File: src/rtl/imem_pkg.sv
// Shared types and constants for the instruction-memory load controller.
package imem_pkg;

  localparam int unsigned MEM_BYTES_DEFAULT = 128;
  localparam int unsigned WORD_BYTES        = 4;

  typedef enum logic [2:0] {
    S_IDLE  = 3'd0,
    S_LOAD  = 3'd1,
    S_FLUSH = 3'd2,
    S_RUN   = 3'd3,
    S_ERR   = 3'd4
  } state_t;

endpackage

File: src/rtl/imem_fetch_guard.sv
// Fetch address guard: forwards the PC to the memory read port while the core
// runs and flags misaligned or out-of-range fetches.
module imem_fetch_guard
  import imem_pkg::*;
#(
  parameter int unsigned MEM_BYTES = MEM_BYTES_DEFAULT,
  parameter int unsigned AW        = 32
) (
  input  logic          i_run,
  input  logic [AW-1:0] i_pc,
  output logic          o_fault,
  output logic [AW-1:0] o_raddr
);

  localparam logic [AW:0] LP_LIMIT = (AW+1)'(MEM_BYTES);
  localparam logic [AW:0] LP_OFS   = (AW+1)'(WORD_BYTES - 1);

  logic [AW:0] w_end;
  logic        w_misalign;
  logic        w_range;

  // Last byte of the fetched word, one bit wider so pc near 2^AW cannot wrap
  always_comb begin
    w_end      = {1'b0, i_pc} + LP_OFS;
    w_misalign = (i_pc[1:0] != 2'b00);
    w_range    = (w_end >= LP_LIMIT);
    o_fault    = i_run && (w_misalign || w_range);
    o_raddr    = i_run ? i_pc : '0;
  end

endmodule

File: src/rtl/imem_load_ctrl.sv
// Boot/reload controller: streams bytes from a valid/ready loader into the
// instruction memory, stalls the core while loading, then releases it.
// Optional macro IMEM_LOAD_CHKSUM_EN: the ld_last byte is a modulo-256
// checksum of the payload, not written, and verified before release.
module imem_load_ctrl
  import imem_pkg::*;
#(
  parameter int unsigned MEM_BYTES = MEM_BYTES_DEFAULT,
  parameter int unsigned AW        = 32
) (
  input  logic          clk,
  input  logic          reset_n,
  input  logic          load_start,
  input  logic          ld_valid,
  input  logic [7:0]    ld_data,
  input  logic          ld_last,
  output logic          ld_ready,
  output logic          mem_we,
  output logic [AW-1:0] mem_waddr,
  output logic [7:0]    mem_wdata,
  input  logic [AW-1:0] fetch_pc,
  output logic [AW-1:0] mem_raddr,
  output logic          core_run,
  output logic          fetch_fault,
  output logic          load_done,
  output logic          load_err,
  output logic [AW-1:0] byte_count
);

  localparam logic [AW-1:0] LP_MEM_BYTES = AW'(MEM_BYTES);

`ifdef IMEM_LOAD_CHKSUM_EN
  localparam logic LP_CHK = 1'b1;
`else
  localparam logic LP_CHK = 1'b0;
`endif

  state_t        r_state;
  state_t        w_state_nxt;
  logic          w_start;
  logic          w_write;
  logic          w_ovf;
  logic          w_aligned;
  logic          w_sum_ok;
  logic          w_run;
  logic          r_mem_we;
  logic [AW-1:0] r_mem_waddr;
  logic [7:0]    r_mem_wdata;
  logic [AW-1:0] r_byte_count;
  logic          r_load_done;
  logic          r_load_err;

`ifdef IMEM_LOAD_CHKSUM_EN
  logic [7:0] r_sum;
  logic [7:0] r_chk_rx;

  // Running payload sum and captured checksum byte for the FLUSH compare
  always_ff @(posedge clk or negedge reset_n) begin
    if (!reset_n) begin
      r_sum    <= '0;
      r_chk_rx <= '0;
    end else begin
      if (w_start) begin
        r_sum <= '0;
      end else if (w_write) begin
        r_sum <= r_sum + ld_data;
      end
      if ((r_state == S_LOAD) && ld_valid && ld_last && !w_ovf) begin
        r_chk_rx <= ld_data;
      end
    end
  end

  assign w_sum_ok = (r_sum == r_chk_rx);
`else
  assign w_sum_ok = 1'b1;
`endif

  // The checksum byte is never stored, so it cannot overflow the memory
  assign w_ovf     = (r_byte_count == LP_MEM_BYTES) && !(LP_CHK && ld_last);
  assign w_aligned = ((r_byte_count % AW'(WORD_BYTES)) == '0);

  // State register
  always_ff @(posedge clk or negedge reset_n) begin
    if (!reset_n) begin
      r_state <= S_IDLE;
    end else begin
      r_state <= w_state_nxt;
    end
  end

  // Next-state and per-cycle control decode
  always_comb begin
    w_state_nxt = r_state;
    w_start     = 1'b0;
    w_write     = 1'b0;
    case (r_state)
      S_IDLE, S_RUN, S_ERR: begin
        if (load_start) begin
          w_start     = 1'b1;
          w_state_nxt = S_LOAD;
        end
      end
      S_LOAD: begin
        if (ld_valid) begin
          if (w_ovf) begin
            w_state_nxt = S_ERR;
          end else begin
            w_write = !(LP_CHK && ld_last);
            if (ld_last) begin
              w_state_nxt = S_FLUSH;
            end
          end
        end
      end
      S_FLUSH: begin
        if (!w_sum_ok) begin
          w_state_nxt = S_ERR;
        end else if (w_aligned) begin
          w_state_nxt = S_RUN;
        end else begin
          w_state_nxt = S_ERR;
        end
      end
      default: w_state_nxt = S_IDLE;
    endcase
  end

  // Registered write port, byte counter and sticky status flags
  always_ff @(posedge clk or negedge reset_n) begin
    if (!reset_n) begin
      r_mem_we     <= 1'b0;
      r_mem_waddr  <= '0;
      r_mem_wdata  <= '0;
      r_byte_count <= '0;
      r_load_done  <= 1'b0;
      r_load_err   <= 1'b0;
    end else begin
      r_mem_we <= w_write;
      if (w_start) begin
        r_byte_count <= '0;
        r_load_done  <= 1'b0;
        r_load_err   <= 1'b0;
      end else if (w_write) begin
        r_mem_waddr  <= r_byte_count;
        r_mem_wdata  <= ld_data;
        r_byte_count <= r_byte_count + AW'(1);
      end
      if ((r_state == S_FLUSH) && (w_state_nxt == S_RUN)) begin
        r_load_done <= 1'b1;
      end
      if ((w_state_nxt == S_ERR) && (r_state != S_ERR)) begin
        r_load_err <= 1'b1;
      end
    end
  end

  assign w_run      = (r_state == S_RUN);
  assign ld_ready   = (r_state == S_LOAD);
  assign core_run   = w_run;
  assign mem_we     = r_mem_we;
  assign mem_waddr  = r_mem_waddr;
  assign mem_wdata  = r_mem_wdata;
  assign byte_count = r_byte_count;
  assign load_done  = r_load_done;
  assign load_err   = r_load_err;

  imem_fetch_guard #(
    .MEM_BYTES (MEM_BYTES),
    .AW        (AW)
  ) u_fetch_guard (
    .i_run   (w_run),
    .i_pc    (fetch_pc),
    .o_fault (fetch_fault),
    .o_raddr (mem_raddr)
  );

endmodule
File: config.mk
export PLATFORM = ihp-sg13g2
export DESIGN_NAME = imem_load_ctrl
export DESIGN_NICKNAME = d
export VERILOG_FILES = /design/src/rtl/imem_pkg.sv /design/src/rtl/imem_fetch_guard.sv /design/src/rtl/imem_load_ctrl.sv
export SDC_FILE = /design/constraint.sdc
export NUM_CORES = 1
export LEC_CHECK = 0
export BUFFER_PORTS_ARGS = -buffer_cell sg13g2_buf_2
export CAP_MARGIN = 20
export CORE_MARGIN = 20
export CORE_UTILIZATION = 55
export DETAILED_ROUTE_END_ITERATION = 10
export PLACE_DENSITY = 0.95
export SETUP_SLACK_MARGIN = 0.4
export SYNTH_ARGS = -nofsm -noshare
export SYNTH_HDL_FRONTEND = slang
export SYNTH_SLANG_ARGS = --single-unit
File: constraint.sdc
create_clock -name clk -period 3.12 [get_ports clk]
set_input_delay 0.156 -clock clk [delete_from_list [all_inputs] [get_ports clk]]
set_output_delay 0.156 -clock clk [all_outputs]
set_load 0.01 [all_outputs]
File: ihp-sg13g2_excerpts/config.mk
# From ihp-sg13g2/config.mk (excerpt)
# A value set with ?= is a default, which the design's own settings replace.
export DONT_USE_CELLS += \
sg13g2_lgcp_1 \
sg13g2_sighold \
sg13g2_slgcp_1 \
sg13g2_dfrbp_2
export IO_PLACER_V ?= Metal2
export IO_PLACER_H ?= Metal3
export CORE_MARGIN ?= 17.5
export PLACE_DENSITY ?= 0.65
export MIN_ROUTING_LAYER    ?= Metal2
export MAX_ROUTING_LAYER    ?= Metal5
File: ihp-sg13g2_excerpts/tech.lef
# From ihp-sg13g2/lef/sg13g2_tech.lef (excerpt)
LAYER Metal1
  TYPE ROUTING ;
  DIRECTION HORIZONTAL ;
  PITCH 0.42 ;
  WIDTH 0.16 ;
END Metal1
LAYER Metal2
  TYPE ROUTING ;
  DIRECTION VERTICAL ;
  PITCH 0.48 ;
  WIDTH 0.20 ;
END Metal2
LAYER Metal3
  TYPE ROUTING ;
  DIRECTION HORIZONTAL ;
  PITCH 0.42 ;
  WIDTH 0.20 ;
END Metal3
LAYER Metal4
  TYPE ROUTING ;
  DIRECTION VERTICAL ;
  PITCH 0.48 ;
  WIDTH 0.20 ;
END Metal4
LAYER Metal5
  TYPE ROUTING ;
  DIRECTION HORIZONTAL ;
  PITCH 0.42 ;
  WIDTH 0.20 ;
END Metal5
# From ihp-sg13g2/lef/sg13g2_stdcell.lef (excerpt)
SITE CoreSite
  CLASS CORE ;
  SIZE 0.48 BY 3.78 ;
END CoreSite
File: ihp-sg13g2_excerpts/setRC.tcl
# From ihp-sg13g2/setRC.tcl (excerpt)
# kohm/um and pF/um, for estimates until the routed wires are extracted.
set_layer_rc -layer Metal2 -resistance 2.53519E-03 -capacitance 1.69121E-04
set_layer_rc -layer Metal3 -resistance 1.54329E-03 -capacitance 1.82832E-04
set_layer_rc -layer Metal4 -resistance 6.31424E-04 -capacitance 1.66454E-04
set_layer_rc -layer Metal5 -resistance 6.84051E-04 -capacitance 8.57431E-05
set_wire_rc -signal -resistance 2.07259E-03 -capacitance 1.73072E-04
set_wire_rc -clock -resistance 2.48603E-03 -capacitance 1.44812E-04
File: ihp-sg13g2_excerpts/cells.lib
/* An excerpt, not the whole library; the values are those that the flow read. Cells: for some kinds
   of gate, the type with the most instances after synthesis of run 1. Some cells of the worst setup
   path after synthesis of run 1 are included. Some of that path's arcs have their delay table, with
   only the index points near the path's slews and loads. Further tables are examples, with their
   first few index points only. Everything else is left out. */
/* ihp-sg13g2/lib/sg13g2_stdcell_typ_1p20V_25C.lib */
library (sg13g2_stdcell_typ_1p20V_25C) {
  delay_model : table_lookup;
  capacitive_load_unit (1,pf);
  leakage_power_unit : "1pW";
  time_unit : "1ns";
  voltage_unit : "1V";
  input_threshold_pct_fall : 50;
  input_threshold_pct_rise : 50;
  nom_temperature : 25;
  nom_voltage : 1.2;
  output_threshold_pct_fall : 50;
  output_threshold_pct_rise : 50;
  slew_lower_threshold_pct_fall : 20;
  slew_lower_threshold_pct_rise : 20;
  slew_upper_threshold_pct_fall : 80;
  slew_upper_threshold_pct_rise : 80;
  operating_conditions (sg13g2_stdcell_typ_1p20V_25C) {
    process : 1;
    temperature : 25;
    voltage : 1.2;
  }
  lu_table_template (TIMING_DELAY_7x7ds1) {
    variable_1 : input_net_transition;
    variable_2 : total_output_net_capacitance;
  }
  power_lut_template (passive_POWER_7x1ds1) {
    variable_1 : input_transition_time;
  }
  cell (sg13g2_a21oi_1) {
    area : 9.072;
    pin (Y) {
      direction : "output";
      function : "!((A1*A2)+B1)";
      max_capacitance : 0.3;
      timing () {
        related_pin : "A2";
        timing_sense : negative_unate;
        timing_type : combinational;
        cell_rise (TIMING_DELAY_7x7ds1) {
          index_1 ("0.0186, 0.0966, 0.174");
          index_2 ("0.001, 0.0234, 0.039");
          values ( \
            "0.0549455, 0.186451, 0.276798", \
            "0.0831245, 0.219637, 0.310125", \
            "0.100136, 0.247476, 0.338835" \
          );
        }
      }
    }
    pin (A1) {
      direction : "input";
      capacitance : 0.00301392;
      rise_capacitance : 0.00298592;
      fall_capacitance : 0.00304192;
    }
    pin (A2) {
      direction : "input";
      capacitance : 0.00304949;
      rise_capacitance : 0.00309582;
      fall_capacitance : 0.00300316;
    }
    pin (B1) {
      direction : "input";
      capacitance : 0.00287829;
      rise_capacitance : 0.0029488;
      fall_capacitance : 0.00280779;
    }
  }
  cell (sg13g2_and2_1) {
    area : 9.072;
    cell_leakage_power : 137.61;
    pin (X) {
      direction : "output";
      function : "(A*B)";
      max_capacitance : 0.3;
    }
    pin (A) {
      direction : "input";
      capacitance : 0.00254256;
      rise_capacitance : 0.00254437;
      fall_capacitance : 0.00254074;
    }
    pin (B) {
      direction : "input";
      capacitance : 0.00253612;
      rise_capacitance : 0.0025895;
      fall_capacitance : 0.00248274;
    }
  }
  cell (sg13g2_dfrbpq_1) {
    area : 48.9888;
    cell_leakage_power : 510.516;
    pin (Q) {
      direction : "output";
      function : "IQ";
      max_capacitance : 0.3;
      timing () {
        related_pin : "CLK";
        timing_sense : non_unate;
        timing_type : rising_edge;
        cell_rise (TIMING_DELAY_7x7ds1) {
          index_1 ("0.0186, 0.0966");
          index_2 ("0.0234, 0.039");
          values ( \
            "0.221556, 0.264872", \
            "0.259702, 0.303134" \
          );
        }
      }
    }
    pin (CLK) {
      direction : "input";
      capacitance : 0.00276968;
      rise_capacitance : 0.00296935;
      fall_capacitance : 0.00253673;
      internal_power () {
        rise_power (passive_POWER_7x1ds1) {
          index_1 ("0.0186, 0.0966, 0.174");
          values ( \
            "0.0110468, 0.0106605, 0.0106869" \
          );
        }
      }
    }
    pin (D) {
      direction : "input";
      capacitance : 0.00141962;
      rise_capacitance : 0.00140953;
      fall_capacitance : 0.00142972;
    }
    pin (RESET_B) {
      direction : "input";
      capacitance : 0.00508666;
      rise_capacitance : 0.00509659;
      fall_capacitance : 0.00507838;
    }
    ff (IQ,IQN) {
      clear : "RESET_B'";
      clocked_on : "CLK";
      next_state : "D";
    }
  }
  cell (sg13g2_mux2_1) {
    area : 18.144;
    cell_leakage_power : 246.339;
    pin (X) {
      direction : "output";
      function : "(!S*A0)+(S*A1)";
      max_capacitance : 0.3;
    }
    pin (A0) {
      direction : "input";
      capacitance : 0.00278055;
      rise_capacitance : 0.00282301;
      fall_capacitance : 0.00273808;
    }
    pin (A1) {
      direction : "input";
      capacitance : 0.00288461;
      rise_capacitance : 0.0029269;
      fall_capacitance : 0.00284232;
    }
    pin (S) {
      direction : "input";
      capacitance : 0.00505031;
      rise_capacitance : 0.00509659;
      fall_capacitance : 0.00500403;
    }
  }
  cell (sg13g2_nand4_1) {
    area : 10.8864;
    cell_leakage_power : 91.5718;
    pin (Y) {
      direction : "output";
      function : "!(A*B*C*D)";
      max_capacitance : 0.3;
      timing () {
        related_pin : "A";
        timing_sense : negative_unate;
        timing_type : combinational;
        cell_fall (TIMING_DELAY_7x7ds1) {
          index_1 ("0.0966, 0.174, 0.3294");
          index_2 ("0.001, 0.0234, 0.039");
          values ( \
            "0.0832838, 0.269501, 0.392465", \
            "0.101703, 0.302745, 0.426483", \
            "0.128065, 0.362824, 0.492718" \
          );
        }
      }
      timing () {
        related_pin : "B";
        timing_sense : negative_unate;
        timing_type : combinational;
        cell_fall (TIMING_DELAY_7x7ds1) {
          index_1 ("0.0966, 0.174");
          index_2 ("0.001, 0.0234, 0.039");
          values ( \
            "0.0971045, 0.281225, 0.404159", \
            "0.115536, 0.311595, 0.435433" \
          );
        }
      }
    }
    pin (A) {
      direction : "input";
      capacitance : 0.00287103;
      rise_capacitance : 0.00290247;
      fall_capacitance : 0.00283958;
    }
    pin (B) {
      direction : "input";
      capacitance : 0.00301034;
      rise_capacitance : 0.00310698;
      fall_capacitance : 0.00291369;
    }
    pin (C) {
      direction : "input";
      capacitance : 0.00302907;
      rise_capacitance : 0.00313842;
      fall_capacitance : 0.00291972;
    }
    pin (D) {
      direction : "input";
      capacitance : 0.00299934;
      rise_capacitance : 0.00312127;
      fall_capacitance : 0.00287742;
    }
  }
  cell (sg13g2_nor2_1) {
    area : 7.2576;
    cell_leakage_power : 82.9235;
    pin (Y) {
      direction : "output";
      function : "!(A+B)";
      max_capacitance : 0.3;
    }
    pin (A) {
      direction : "input";
      capacitance : 0.00304068;
      rise_capacitance : 0.00301218;
      fall_capacitance : 0.00306918;
    }
    pin (B) {
      direction : "input";
      capacitance : 0.00291906;
      rise_capacitance : 0.00299277;
      fall_capacitance : 0.00284534;
    }
  }
  cell (sg13g2_nor4_2) {
    area : 21.7728;
    pin (Y) {
      direction : "output";
      function : "!(A+B+C+D)";
      max_capacitance : 0.6;
      timing () {
        related_pin : "B";
        timing_sense : negative_unate;
        timing_type : combinational;
        cell_rise (TIMING_DELAY_7x7ds1) {
          index_1 ("0.174, 0.3294");
          index_2 ("0.001, 0.0468");
          values ( \
            "0.148284, 0.429142", \
            "0.171035, 0.469407" \
          );
        }
      }
    }
    pin (A) {
      direction : "input";
      capacitance : 0.00575888;
      rise_capacitance : 0.00569235;
      fall_capacitance : 0.0058254;
    }
    pin (B) {
      direction : "input";
      capacitance : 0.00571716;
      rise_capacitance : 0.00569981;
      fall_capacitance : 0.0057345;
    }
    pin (C) {
      direction : "input";
      capacitance : 0.00567206;
      rise_capacitance : 0.00570015;
      fall_capacitance : 0.00564397;
    }
    pin (D) {
      direction : "input";
      capacitance : 0.00553397;
      rise_capacitance : 0.00571868;
      fall_capacitance : 0.00534926;
    }
  }
  cell (sg13g2_or3_1) {
    area : 12.7008;
    pin (X) {
      direction : "output";
      function : "(A+B+C)";
      max_capacitance : 0.3;
      timing () {
        related_pin : "C";
        timing_sense : positive_unate;
        timing_type : combinational;
        cell_fall (TIMING_DELAY_7x7ds1) {
          index_1 ("0.174, 0.3294, 0.6408");
          index_2 ("0.001, 0.0234, 0.039");
          values ( \
            "0.164365, 0.241043, 0.27962", \
            "0.199386, 0.278259, 0.316905", \
            "0.247848, 0.333104, 0.372336" \
          );
        }
      }
    }
    pin (A) {
      direction : "input";
      capacitance : 0.00259423;
      rise_capacitance : 0.00260481;
      fall_capacitance : 0.00258366;
    }
    pin (B) {
      direction : "input";
      capacitance : 0.00252763;
      rise_capacitance : 0.00256438;
      fall_capacitance : 0.00249088;
    }
    pin (C) {
      direction : "input";
      capacitance : 0.00240308;
      rise_capacitance : 0.00249939;
      fall_capacitance : 0.00230678;
    }
  }
}
# Use of the excerpt's cells after synthesis of run 1
[synth_cell_usage] lib_cell="dfrbpq_1" count=78 area_um2=3821.1
[synth_cell_usage] lib_cell="mux2_1" count=45 area_um2=816.5
[synth_cell_usage] lib_cell="and2_1" count=35 area_um2=317.5
[synth_cell_usage] lib_cell="nor2_1" count=29 area_um2=210.5
[synth_cell_usage] lib_cell="nand4_1" count=18 area_um2=196.0
[synth_cell_usage] lib_cell="a21oi_1" count=18 area_um2=163.3
[synth_cell_usage] lib_cell="or3_1" count=14 area_um2=177.8
[synth_cell_usage] lib_cell="nor4_2" count=2 area_um2=43.5
[synth_cell_usage] lib_cell="types not in the excerpt (22)" count=134 area_um2=1315.4
[synth_cell_usage] lib_cell="total" count=373 area_um2=7061.6

# Slew, load and delay along the worst setup path after synthesis of run 1
# OpenSTA, ideal clock, no wires.
[synth_path_start] kind="reg2reg" launch_clk_at_ns=0.0000
[synth_arcs] lib_cell="dfrbpq_1" arc="CLK to Q" edge_in_out="rise to rise" input_slew_ns=0.0000 output_load_pF=0.0357 arc_delay_ns=0.2467 out_arrival_ns=0.2467
[synth_arcs] lib_cell="nand4_1" arc="B to Y" edge_in_out="rise to fall" input_slew_ns=0.1525 output_load_pF=0.0199 arc_delay_ns=0.2730 out_arrival_ns=0.5197
[synth_arcs] lib_cell="nor4_2" arc="B to Y" edge_in_out="fall to rise" input_slew_ns=0.2549 output_load_pF=0.0210 arc_delay_ns=0.2866 out_arrival_ns=0.8063
[synth_arcs] lib_cell="nand4_1" arc="A to Y" edge_in_out="rise to fall" input_slew_ns=0.2467 output_load_pF=0.0160 arc_delay_ns=0.2591 out_arrival_ns=1.0654
[synth_arcs] lib_cell="or3_1" arc="C to X" edge_in_out="fall to fall" input_slew_ns=0.2338 output_load_pF=0.0030 arc_delay_ns=0.1848 out_arrival_ns=1.2502
[synth_arcs] lib_cell="a21oi_1" arc="A2 to Y" edge_in_out="fall to rise" input_slew_ns=0.0391 output_load_pF=0.0014 arc_delay_ns=0.0648 out_arrival_ns=1.3149
[synth_capture] t_arrival_ns=1.3149 t_required_ns=2.9938 slack_ns=1.6789

==> flow_metrics.py, run 1 <==
metrics = {
    "logic_synthesis": {
        "synth_nets": 418,
        "synth_area_sq_um": 7062,
        "synth-seq-cells": 78,
        "syn_avg_cell_area_sq_um": 18.93,
        "yosysWarnings": 1,
        "synth_flop_cell": "dfrbpq_1",
        "yosysSeqAreaShare": 0.5411,
        "ys_types": 30,
        "synthCells": 373,
    },
    "drt": {
        "postRouteAntennaNets": 0,
        "post_drt_wl_per_cell_microns": 31.08,
        "drtIter0Drc": 236,
        "vias": 3673,
        "drc": 0,
        "wl_microns": 17710,
        "via_per_inst": 6.444,
        "dr.pass1.iters": 4,
    },
    "floorplanning": {
        "coreArea_sq_um": 12370,
        "initial_core_util": 0.5711,
        "std_cell_rows": 29,
        "die_area_sq_um": 23500,
        "die_height_microns": 153.3,
        "die_x_microns": 153.3,
        "nWellTaps": 0,
        "ios": 155,
    },
    "hold_path": {
        "hold_start": "ld_data[0]",
        "holdCritPathClass": "primary input to flip-flop",
    },
    "cells_and_area": {
        "area_growth_pct": 28.39,
        "nNetsFinal": 615,
        "diodes": 0,
        "drive_gt1_frac": 0.3088,
    },
    "sta": {
        "fmax_ghz": 0.4806,
        "final.setup.tns_ns": 0,
        "rsz0062_at_grt": "no",
        "tightestPinTransition_ns": 0.4196,
        "drv_fanout": 1,
        "skew_ns": 0.005238,
        "hold_viol_final": 0,
        "slew_violations": 0,
        "setup_viol": 0,
        "layout_min_cycle_time_ns": 2.081,
        "fin_crit_sh": 0.6669,
        "slew_headroom": 0.8327,
        "layout_setup_ws_ns": 1.039,
    },
    "clock_network": {
        "cts_setup_buffers": 0,
        "path_clk_slew_ns": 0.03,
        "cts_root_buffer": "buf_4",
        "hold_buffers": 2,
        "cts.sinks": 78,
        "cts-buffers-inserted": 17,
        "worstSkewPairLatency_ns": 0.33,
        "htreeDepth": 4,
        "cts_tree": "built",
        "cts_buffer_depth": 2,
        "cts.repair.resized": 0,
    },
    "grt": {
        "grt_pass1_vias": 3623,
        "antenna_found_initial": 0,
        "grt_start_max_net_pins": 17,
        "grt_pass1_wl_microns": 26390,
        "gr-usage-all-layers": 0.09988,
        "gr-total-overflow": 0,
    },
    "pwr": {
        "seqPwrFrac": 0.537,
        "swShare": 0.2296,
        "p_comb_frac": 0.242,
        "powerDensity_nw_per_um2": 319.1,
        "internal_power_w": 0.002229,
        "peakVddDrop_mv": 3.809,
        "p_leak_nw": 277.1,
        "power.switching_w": 0.0006644,
        "clkPwrFrac": 0.221,
    },
    "worst_setup_path": {
        "crit_path_start_kind": "flip-flop",
        "worstReg2RegStart": "byte_count[12]$_DFFE_PN0P_",
        "cp_max_fo": 8,
        "startpoint": "byte_count[12]$_DFFE_PN0P_",
        "arrival_ns": 2.29,
        "end_kind": "flip-flop",
        "required_ns": 3.33,
        "path_class": "flip-flop to flip-flop",
    },
    "placement": {
        "dpl_worst_slack_ns": 1.101,
        "gp_congestion": 0.5248,
        "hpwlAfterDp_microns": 14030,
        "io_buffers": 154,
    },
    "job": {
        "maxCapViolations": 0,
    },
    "outcome": {
        "violations": "fanout limit",
        "status": "complete, but fails checks",
    },
}
## state kept, by name, summed over array words and instances (netlist names)
signal / cells
byte_count: 32
mem_waddr: 32
mem_wdata: 8
r_state: 3
load_done: 1
load_err: 1
mem_we: 1
## synthesized netlist by cell type, types with 3 or more instances
| cell | number | area, sq um |
|---|---|---|
| dfrbpq_1 | 78 | 3821 |
| mux2_1 | 45 | 816.5 |
| and2_1 | 35 | 317.5 |
| nor2_1 | 29 | 210.5 |
| a21oi_1 | 18 | 163.3 |
| nand4_1 | 18 | 196.0 |
| o21ai_1 | 18 | 163.3 |
| nor4_1 | 16 | 174.2 |
| nand3_1 | 15 | 136.1 |
| inv_1 | 14 | 76.20 |
| or3_1 | 14 | 177.8 |
| buf_1 | 10 | 72.58 |
| nand2_1 | 8 | 58.06 |
| nor3_1 | 6 | 54.43 |
| xnor2_1 | 6 | 87.09 |
| nand2b_1 | 5 | 45.36 |
| xor2_1 | 5 | 72.58 |
| buf_4 | 4 | 58.06 |
| nor2b_1 | 4 | 36.29 |
| or2_1 | 4 | 36.29 |
| and3_1 | 3 | 38.10 |
| and4_1 | 3 | 43.55 |
| nand3b_1 | 3 | 38.10 |
| or4_1 | 3 | 43.55 |
## power by group through the flow
stage          Sequential (W)  Combinational (W)  Clock [W]
2_1_floorplan         0.00158           0.000401          0
3_3_place_gp          0.00156           0.000667          0
3_5_place_dp          0.00157           0.000686          0
4_1_cts               0.00155           0.000694   0.000648
5_1_grt               0.00156           0.000752   0.000678
6_report              0.00155           0.000701   0.000640
## cells in the final DEF, fill, tap and decap left out, types with 4 or more instances in the layout
master,instances
xor2_1,5
buf_2,154
nand4_1,18
nand2_1,8
or3_1,14
dlygate4sd3_1,7
nand2b_1,5
xnor2_1,6
or2_1,4
dfrbpq_1,78
nor2_1,29
a21oi_1,18
nand3_1,15
inv_1,16
buf_1,33
nor4_1,16
and2_1,35
o21ai_1,18
mux2_1,45
buf_8,16
nor2b_1,4
nor3_1,6
## layer usage
metal   share of wire  GRT usage  wire [microns]
Metal5         0.0021          0              37
Metal4          0.037  0.0007767             653
Metal3           0.38     0.1344            6810
Metal2           0.58     0.2829           10210
## metrics by stage
step	std cells	power, W	utilization	hold WS (ns)	instance area [sq um]
3_3_place_gp	544	0.002228	0.6914	0.2882	8549
5_1_grt	570	0.002991	0.7332	0.001009	9067
4_1_cts	565	0.002896	0.7266	0.002660	8985
3_5_place_dp	544	0.002253	0.6914	0.2963	8549
2_1_floorplan	373	0.001979	-	0.2530	7062
6_report	570	0.002894	0.7332	0.02400	9067
## cells by family after synthesis
kind of cell | after synthesis | share of synthesized area
muxes | 45 | 0.1156
AOI/OAI and AO/OA | 38 | 0.04932
xor gates and xnor gates | 11 | 0.02261
buffers and inverters | 30 | 0.03186
and+or+nand+nor | 171 | 0.2395
DFF | 78 | 0.5411
## worst max-delay path, cell delays in order (launching register included)
cell and delay (ns):
dfrbpq_1 0.24, nor4_1 0.23, nand4_1 0.24, nor4_2 0.33
nor2_2 0.17, buf_1 0.19, buf_1 0.18, buf_1 0.21
mux2_1 0.18
## final cells by class
type,instances,area (sq um)
fillers,515,3299
clock buffers,17,391.9
repair buffers,194,1751
flip-flops and latches,78,3821
clock inverters,2,10.89
inverters,14,76.20
multi-input cells,265,3016
## path summary, 6_finish.rpt
check	endpoint	slack, ns	depth (start not counted)
setup / recovery	mem_waddr[31]$_DFFE_PN0P_	1.04	8
hold / removal	mem_wdata[0]$_DFFE_PN0P_	0.02	2
setup reg to reg	mem_waddr[31]$_DFFE_PN0P_	1.04	8
hold reg to reg	mem_waddr[17]$_DFFE_PN0P_	0.31	2
max in group asynchronous	mem_waddr[17]$_DFFE_PN0P_	2.00	5
min in group asynchronous	mem_waddr[29]$_DFFE_PN0P_	0.05	1
Note: power is estimated with default switching activity, not from simulation.
==> inputs of run 2 (changes only) <==
Settings changed: ABC_AREA set to 1, CORE_UTILIZATION 55 to 46, PLACE_DENSITY 0.95 to 0.88.
Clock period 3.12 ns to 1.8 ns, I/O delays scaled along.
==> run 2 against run 1 <==
  * The run ends with fanout limit, setup timing unresolved
  * Critical path depth is 12 higher
  * Synthesized area fell by 2.7%
  * Worst hold slack better by 0.040 ns
  * Maximum frequency rose by 1.9%
  * Total power up 100%
  * Core utilization fell by 0.32 points
  * Combinational power up 120%
  * Count of clock-buffer cells in the layout increased by 13
  * Non-clock buffer count is 124 higher
  * Register-to-register slack got worse by 1.3 ns
  * Clock skew rose by 0.0040 ns
  * Critical path type unchanged
==> flow_metrics.py, run 2 <==
metrics = {
    "outcome": {
        "status": "complete, but fails checks",
        "violations": "fanout limit, setup timing",
    },
    "logic_synthesis": {
        "synth-compound-area-share": 0.05888,
        "synth_flop_cell": "dfrbpq_1",
        "yosysSeqAreaShare": 0.5561,
        "synth_area_sq_um": 6871,
        "synthSimpleGateAreaFrac": 0.2646,
        "synthCells": 437,
        "ys_types": 26,
        "synthTopCellsByArea": "dfrbpq_1 56%, nor2_1 10%, inv_1 5.2%",
        "yosysWarnings": 1,
        "synth_nets": 482,
        "synth_comb_area_leader": "simple AND/OR/NAND/NOR gates",
        "synth-seq-cells": 78,
        "yosys.area_share.xor_xnor": 0.002113,
        "synth_mux_area_frac": 0.04753,
        "yosysMostFrequentCell": "nor2_1",
        "synth_top_area_cell": "dfrbpq_1",
        "syn_avg_cell_area_sq_um": 15.72,
        "yosysTopAreaCellShare": 0.5561,
        "yosys-top-cells-count": "99 x nor2_1, 78 x dfrbpq_1, 66 x inv_1",
    },
    "drt": {
        "drtIter0Drc": 402,
        "via_per_inst": 6.124,
        "drc": 0,
        "dr.pass1.iters": 4,
        "vias": 4734,
        "post_drt_wl_per_cell_microns": 31.53,
        "metal2_length_microns": 11390,
        "postRouteAntennaNets": 0,
        "wl_metal3_microns": 9385,
        "wl_metal4_microns": 3557,
        "wl_microns": 24370,
    },
    "pwr": {
        "swShare": 0.2678,
        "p_leak_nw": 336.0,
        "clkPwrFrac": 0.220,
        "peakVddDrop_mv": 14.89,
        "p_comb_frac": 0.268,
        "powerDensity_nw_per_um2": 561.6,
        "internal_power_w": 0.004288,
        "power.switching_w": 0.001568,
        "finalPower_w": 0.005857,
        "seqPwrFrac": 0.512,
    },
    "sta": {
        "hold_viol_final": 0,
        "slew_violations": 0,
        "setup_viol": 19,
        "fmax_ghz": 0.4897,
        "layout_setup_ws_ns": -0.2422,
        "fin_crit_sh": 1.135,
        "rsz0062_at_grt": "yes",
        "tightestPinTransition_ns": 0.2717,
        "slew_headroom": 0.8916,
        "layout_min_cycle_time_ns": 2.042,
        "skew_ns": 0.009257,
        "drv_fanout": 1,
    },
    "clock_network": {
        "worstSkewPairLatency_ns": 0.35,
        "cts_buffer_depth": 2,
        "cts_root_buffer": "buf_4",
        "cts.sinks": 78,
        "cts_tree": "built",
        "htreeDepth": 4,
        "cts-buffers-inserted": 17,
        "path_clk_slew_ns": 0.04,
    },
    "floorplanning": {
        "die_height_microns": 162.2,
        "die_area_sq_um": 26320,
        "die_x_microns": 162.2,
        "ios": 155,
        "std_cell_rows": 31,
        "initial_core_util": 0.4809,
        "coreArea_sq_um": 14290,
        "nWellTaps": 0,
    },
    "job": {
        "maxCapViolations": 0,
    },
    "grt": {
        "grt_pass1_wl_microns": 33460,
        "antenna_found_initial": 0,
        "gr-usage-all-layers": 0.1152,
        "gr-total-overflow": 0,
        "grt_start_max_net_pins": 17,
        "grt_pass1_vias": 4478,
    },
    "worst_setup_path": {
        "crit_path_start_kind": "flip-flop",
        "end_kind": "flip-flop",
        "required_ns": 2.01,
        "arrival_ns": 2.25,
        "crit_path_frequent_cell": "buf_1",
        "path_class": "flip-flop to flip-flop",
        "cp_cell_sequence": "nand2_2, nor2_2, nand2_2, nor2_2, nand2_2, nor2b_2, nand4_1, buf_1, buf_1, buf_1, buf_1, buf_1, buf_1, buf_1, buf_1, buf_1, buf_2, nor2_2, nor2_2, nor3_2",
        "cp_slowest_cell": "nand4_1",
        "cp_max_fo": 3,
        "critPathMaxStageDelay_ns": 0.21,
    },
    "cells_and_area": {
        "final_common_cell": "buf_2",
        "nNetsFinal": 805,
        "final_cell_mix": "185 x buf_2, 122 x buf_1, 80 x nor2_1",
        "finalInstanceArea_sq_um": 10430,
        "nFillCells": 569,
        "area_growth_pct": 51.78,
        "diodes": 0,
        "drive_gt1_frac": 0.3816,
    },
    "placement": {
        "post_dp_cell_area_sq_um": 8595,
        "io_buffers": 154,
        "gp_congestion": 0.6450,
        "hpwlAfterDp_microns": 14480,
    },
    "hold_path": {
        "holdCritPathClass": "primary input to flip-flop",
    },
}
## run 2: cell types whose count changed in the layout (fill, tap and decap cells not counted), moves of 13 or more
cell     change
inv_1       +41
mux2_1      -27
or3_1       -14
inv_2       +13
nand2_1     +16
nor3_2      +18
nor2_1      +51
buf_2       +31
nor2_2      +22
buf_1       +89
and2_1      -34
## run 2: final timing paths
| check | to | cells past startpoint | from | slack, ns |
|---|---|---|---|---|
| hold reg to reg | mem_waddr[6]$_DFFE_PN0P_ | 2 | mem_waddr[6]$_DFFE_PN0P_ | 0.30 |
| setup reg to reg | byte_count[15]$_DFFE_PN0P_ | 20 | byte_count[0]$_DFFE_PN0P_ | -0.24 |
| hold / removal | r_state[0]$_DFF_PN0_ | 4 | ld_valid | 0.06 |
| setup / recovery | byte_count[15]$_DFFE_PN0P_ | 20 | byte_count[0]$_DFFE_PN0P_ | -0.24 |
| max in group asynchronous | mem_waddr[13]$_DFFE_PN0P_ | 4 | reset_n | 0.85 |
| min in group asynchronous | mem_waddr[17]$_DFFE_PN0P_ | 2 | reset_n | 0.33 |
## run 2: kinds of logic after synthesis
family,after synthesis
AO/OA/AOI/OAI,41
buffers and inverters,83
AND/OR/NAND/NOR,216
flip-flops,78
multiplexers,18
XOR/XNOR,1
## run 2: through the flow
stage          utilization  hold WS, ns  std cells  setup TNS, ns  worst slack, ns
2_1_floorplan            -       0.1870        437              0           0.1074
3_3_place_gp        0.6016       0.2849        629              0           0.1769
3_5_place_dp        0.6016       0.2815        629              0          0.05785
4_1_cts             0.6982      0.05481        753              0          0.08283
5_1_grt             0.7300      0.07500        773         -4.773          -0.3644
6_report            0.7300      0.06413        773         -2.687          -0.2422
## run 2: critical path: cells and delay by family (launching register included)
kind	cells	cell delay, ns
and+or+nand+nor	10	0.94
buffers and inverters	10	0.76
DFF	1	0.20
## run 2: layout make-up
class / instances / area (sq um) / share of cell area
clock buffer: 30 / 486.3 / 0.04662
clock inverter: 2 / 10.89 / 0.001044
inverter: 69 / 404.6 / 0.03880
multi-input combinational: 276 / 2798 / 0.2683
sequential: 78 / 3837 / 0.3680
timing repair buffer: 318 / 2892 / 0.2773
## run 2: power by group through the flow
| stage | combinational, W | sequential (W) | clock, W |
|---|---|---|---|
| floorplan | 0.000595 | 0.00306 | 0 |
| global placement | 0.00128 | 0.00299 | 0 |
| detailed placement | 0.00132 | 0.00301 | 0 |
| CTS | 0.00142 | 0.00298 | 0.00124 |
| global route | 0.00168 | 0.00301 | 0.00135 |
| finish | 0.00157 | 0.00300 | 0.00129 |
## run 2: metal layers
layer	track usage	share of wire	vias up
Metal1	-	-	2137
Metal2	0.2953	0.47	2197
Metal3	0.1588	0.39	396
Metal4	0.02705	0.15	4
Metal5	0	0.0015	-
## run 2: timing repair
| item | CTS | global route |
|---|---|---|
| hold buffers | 11 | 0 |
| endpoints found under the setup margin | 59 | 100 |
| setup buffers | 81 | 20 |
| endpoints found under the hold margin | 13 | 0 |
| gates resized for setup | 35 | 64 |
| pin swaps | 15 | 19 |
==> inputs of run 3 (changes only) <==
Settings changed: BUFFER_PORTS_ARGS -buffer_cell sg13g2_buf_2 to unset, CORE_UTILIZATION 46 to 56, DONT_BUFFER_PORTS set to 1, PLACE_DENSITY 0.88 to 0.87.
==> run 3 against run 2 <==
  * The flow still finishes with violations (fanout limit, setup timing)
  * Worst hold slack got worse by 0.030 ns
  * Critical path depth decreased by 2
  * Die area fell by 14%
  * Critical path type unchanged
  * Largest cell class unchanged
  * Critical endpoint is now byte_count[19]$_DFFE_PN0P_
  * Count of clock-buffer cells in the layout is the same
  * Total power is 0.55% higher
  * Flip-flop and latch count unchanged
  * Combinational power is 4% lower
==> flow_metrics.py, run 3 (synthesis gave the netlist of run 2 again) <==
metrics = {
    "outcome": {
        "violations": "fanout limit, setup timing",
        "status": "complete, but fails checks",
    },
    "floorplanning": {
        "initial_core_util": 0.5880,
        "coreArea_sq_um": 11680,
        "die_x_microns": 150.8,
        "die_height_microns": 150.8,
        "ios": 155,
        "std_cell_rows": 28,
        "nWellTaps": 0,
        "die_area_sq_um": 22730,
    },
    "sta": {
        "tightestPinTransition_ns": 0.2271,
        "drv_fanout": 2,
        "fin_crit_sh": 1.084,
        "fmax_ghz": 0.5126,
        "slew_headroom": 0.9094,
        "hold_viol_final": 0,
        "layout_setup_ws_ns": -0.1507,
        "skew_ns": 0.01083,
        "holdWs_ns": 0.03411,
        "rsz0062_at_grt": "yes",
        "slew_violations": 0,
        "final.setup.tns_ns": -1.052,
        "layout_min_cycle_time_ns": 1.951,
        "setup_viol": 9,
    },
    "placement": {
        "hpwlAfterDp_microns": 12350,
        "io_buffers": 0,
        "gp_congestion": 0.6475,
        "post_dp_cell_area_sq_um": 7181,
    },
    "job": {
        "maxCapViolations": 0,
    },
    "worst_setup_path": {
        "end_kind": "flip-flop",
        "cp_max_fo": 4,
        "arrival_ns": 2.15,
        "crit_path_start_kind": "flip-flop",
        "path_class": "flip-flop to flip-flop",
        "required_ns": 2.00,
    },
    "cells_and_area": {
        "final_cell_mix": "91 x buf_1, 70 x dfrbpq_1, 57 x inv_1",
        "nFillCells": 375,
        "finalInstanceArea_sq_um": 9293,
        "area_growth_pct": 35.25,
        "diodes": 0,
        "register_area_sq_um": 3836,
        "nNetsFinal": 614,
        "multiInputGateArea_sq_um": 2961,
        "drive_gt1_frac": 0.3007,
        "final_common_cell": "buf_1",
    },
    "grt": {
        "grt_pass1_vias": 3499,
        "gr-usage-all-layers": 0.1022,
        "gr-total-overflow": 0,
        "grt_start_max_net_pins": 79,
        "grt_pass1_wl_microns": 25140,
        "antenna_found_initial": 0,
    },
    "clock_network": {
        "path_clk_slew_ns": 0.04,
        "cts-buffers-inserted": 17,
        "worstSkewPairLatency_ns": 0.34,
        "cts_tree": "built",
        "cts_root_buffer": "buf_4",
        "cts.sinks": 78,
        "cts_buffer_depth": 2,
        "htreeDepth": 4,
    },
    "hold_path": {
        "holdCritPathClass": "primary input to flip-flop",
    },
    "drt": {
        "via_per_inst": 6.643,
        "wl_microns": 19800,
        "dr.pass1.iters": 4,
        "post_drt_wl_per_cell_microns": 34.02,
        "drtIter0Drc": 342,
        "vias": 3866,
        "drc": 0,
        "postRouteAntennaNets": 0,
    },
    "pwr": {
        "p_leak_nw": 244.6,
        "peakVddDrop_mv": 8.191,
        "powerDensity_nw_per_um2": 633.6,
        "finalPower_w": 0.005889,
    },
}
run 3: path summary, 6_finish.rpt:
kind / start / end / slack, ns / cells after the start
max: byte_count[1]$_DFFE_PN0P_ / byte_count[19]$_DFFE_PN0P_ / -0.15 / 18
min: load_start / byte_count[29]$_DFFE_PN0P_ / 0.03 / 3
max reg2reg: byte_count[1]$_DFFE_PN0P_ / byte_count[19]$_DFFE_PN0P_ / -0.15 / 18
min reg2reg: mem_waddr[22]$_DFFE_PN0P_ / mem_waddr[22]$_DFFE_PN0P_ / 0.33 / 2
max in group asynchronous: reset_n / mem_waddr[1]$_DFFE_PN0P_ / 1.28 / 2
min in group asynchronous: reset_n / mem_waddr[15]$_DFFE_PN0P_ / 0.46 / 2
run 3: what timing repair did:
| action | CTS | global route |
|---|---|---|
| pin swaps | 8 | 24 |
| endpoints found under the hold margin | 89 | 78 |
| hold buffers | 11 | 2 |
| setup endpoints to repair | 70 | 84 |
| gates resized for setup | 62 | 104 |
| setup buffers | 34 | 28 |
run 3: cell type report:
| class | instances | area share |
|---|---|---|
| clock inverters | 2 | 0.001171 |
| clock buffers | 30 | 0.05232 |
| multi-input cells | 276 | 0.3186 |
| flip-flops and latches | 78 | 0.4127 |
| repair buffers | 127 | 0.1704 |
| inverters | 69 | 0.04471 |
run 3: report_power, final:
group	switching [W]	total (W)	internal (W)
combinational	0.000740	0.00151	0.000770
clock	0.000494	0.00125	0.000755
sequential	0.000271	0.00313	0.00286
total	0.00150	0.00589	0.00438
run 3: layer usage:
layer,vias up,GRT usage,wire length (microns)
Metal4,6,0.01114,1887
Metal1,1749,-,-
Metal3,255,0.1501,7894
Metal5,-,0,45
Metal2,1856,0.2621,9973
run 3: per-stage QoR:
stage          utilization  std cells  setup slack (ns)
3_5_place_dp        0.6146        475          -0.01409
4_1_cts             0.7137        552           0.07031
5_1_grt             0.7953        582           -0.2528
3_3_place_gp        0.6146        475            0.1258
2_1_floorplan            -        437            0.1074
6_report            0.7953        582           -0.1507
run 3: critical path: stages, from the launching register on:
cell	delay (ns)
dfrbpq_2	0.23
nand2_2	0.07
nor2_2	0.08
nand2_2	0.07
nor2_2	0.08
nand2_2	0.07
nor2b_2	0.08
nand4_1	0.19
nor3_2	0.15
nand3_1	0.16
buf_1	0.11
buf_1	0.07
buf_1	0.06
buf_1	0.06
buf_1	0.06
buf_2	0.08
nor2_2	0.06
nor2_1	0.06
nor3_2	0.10
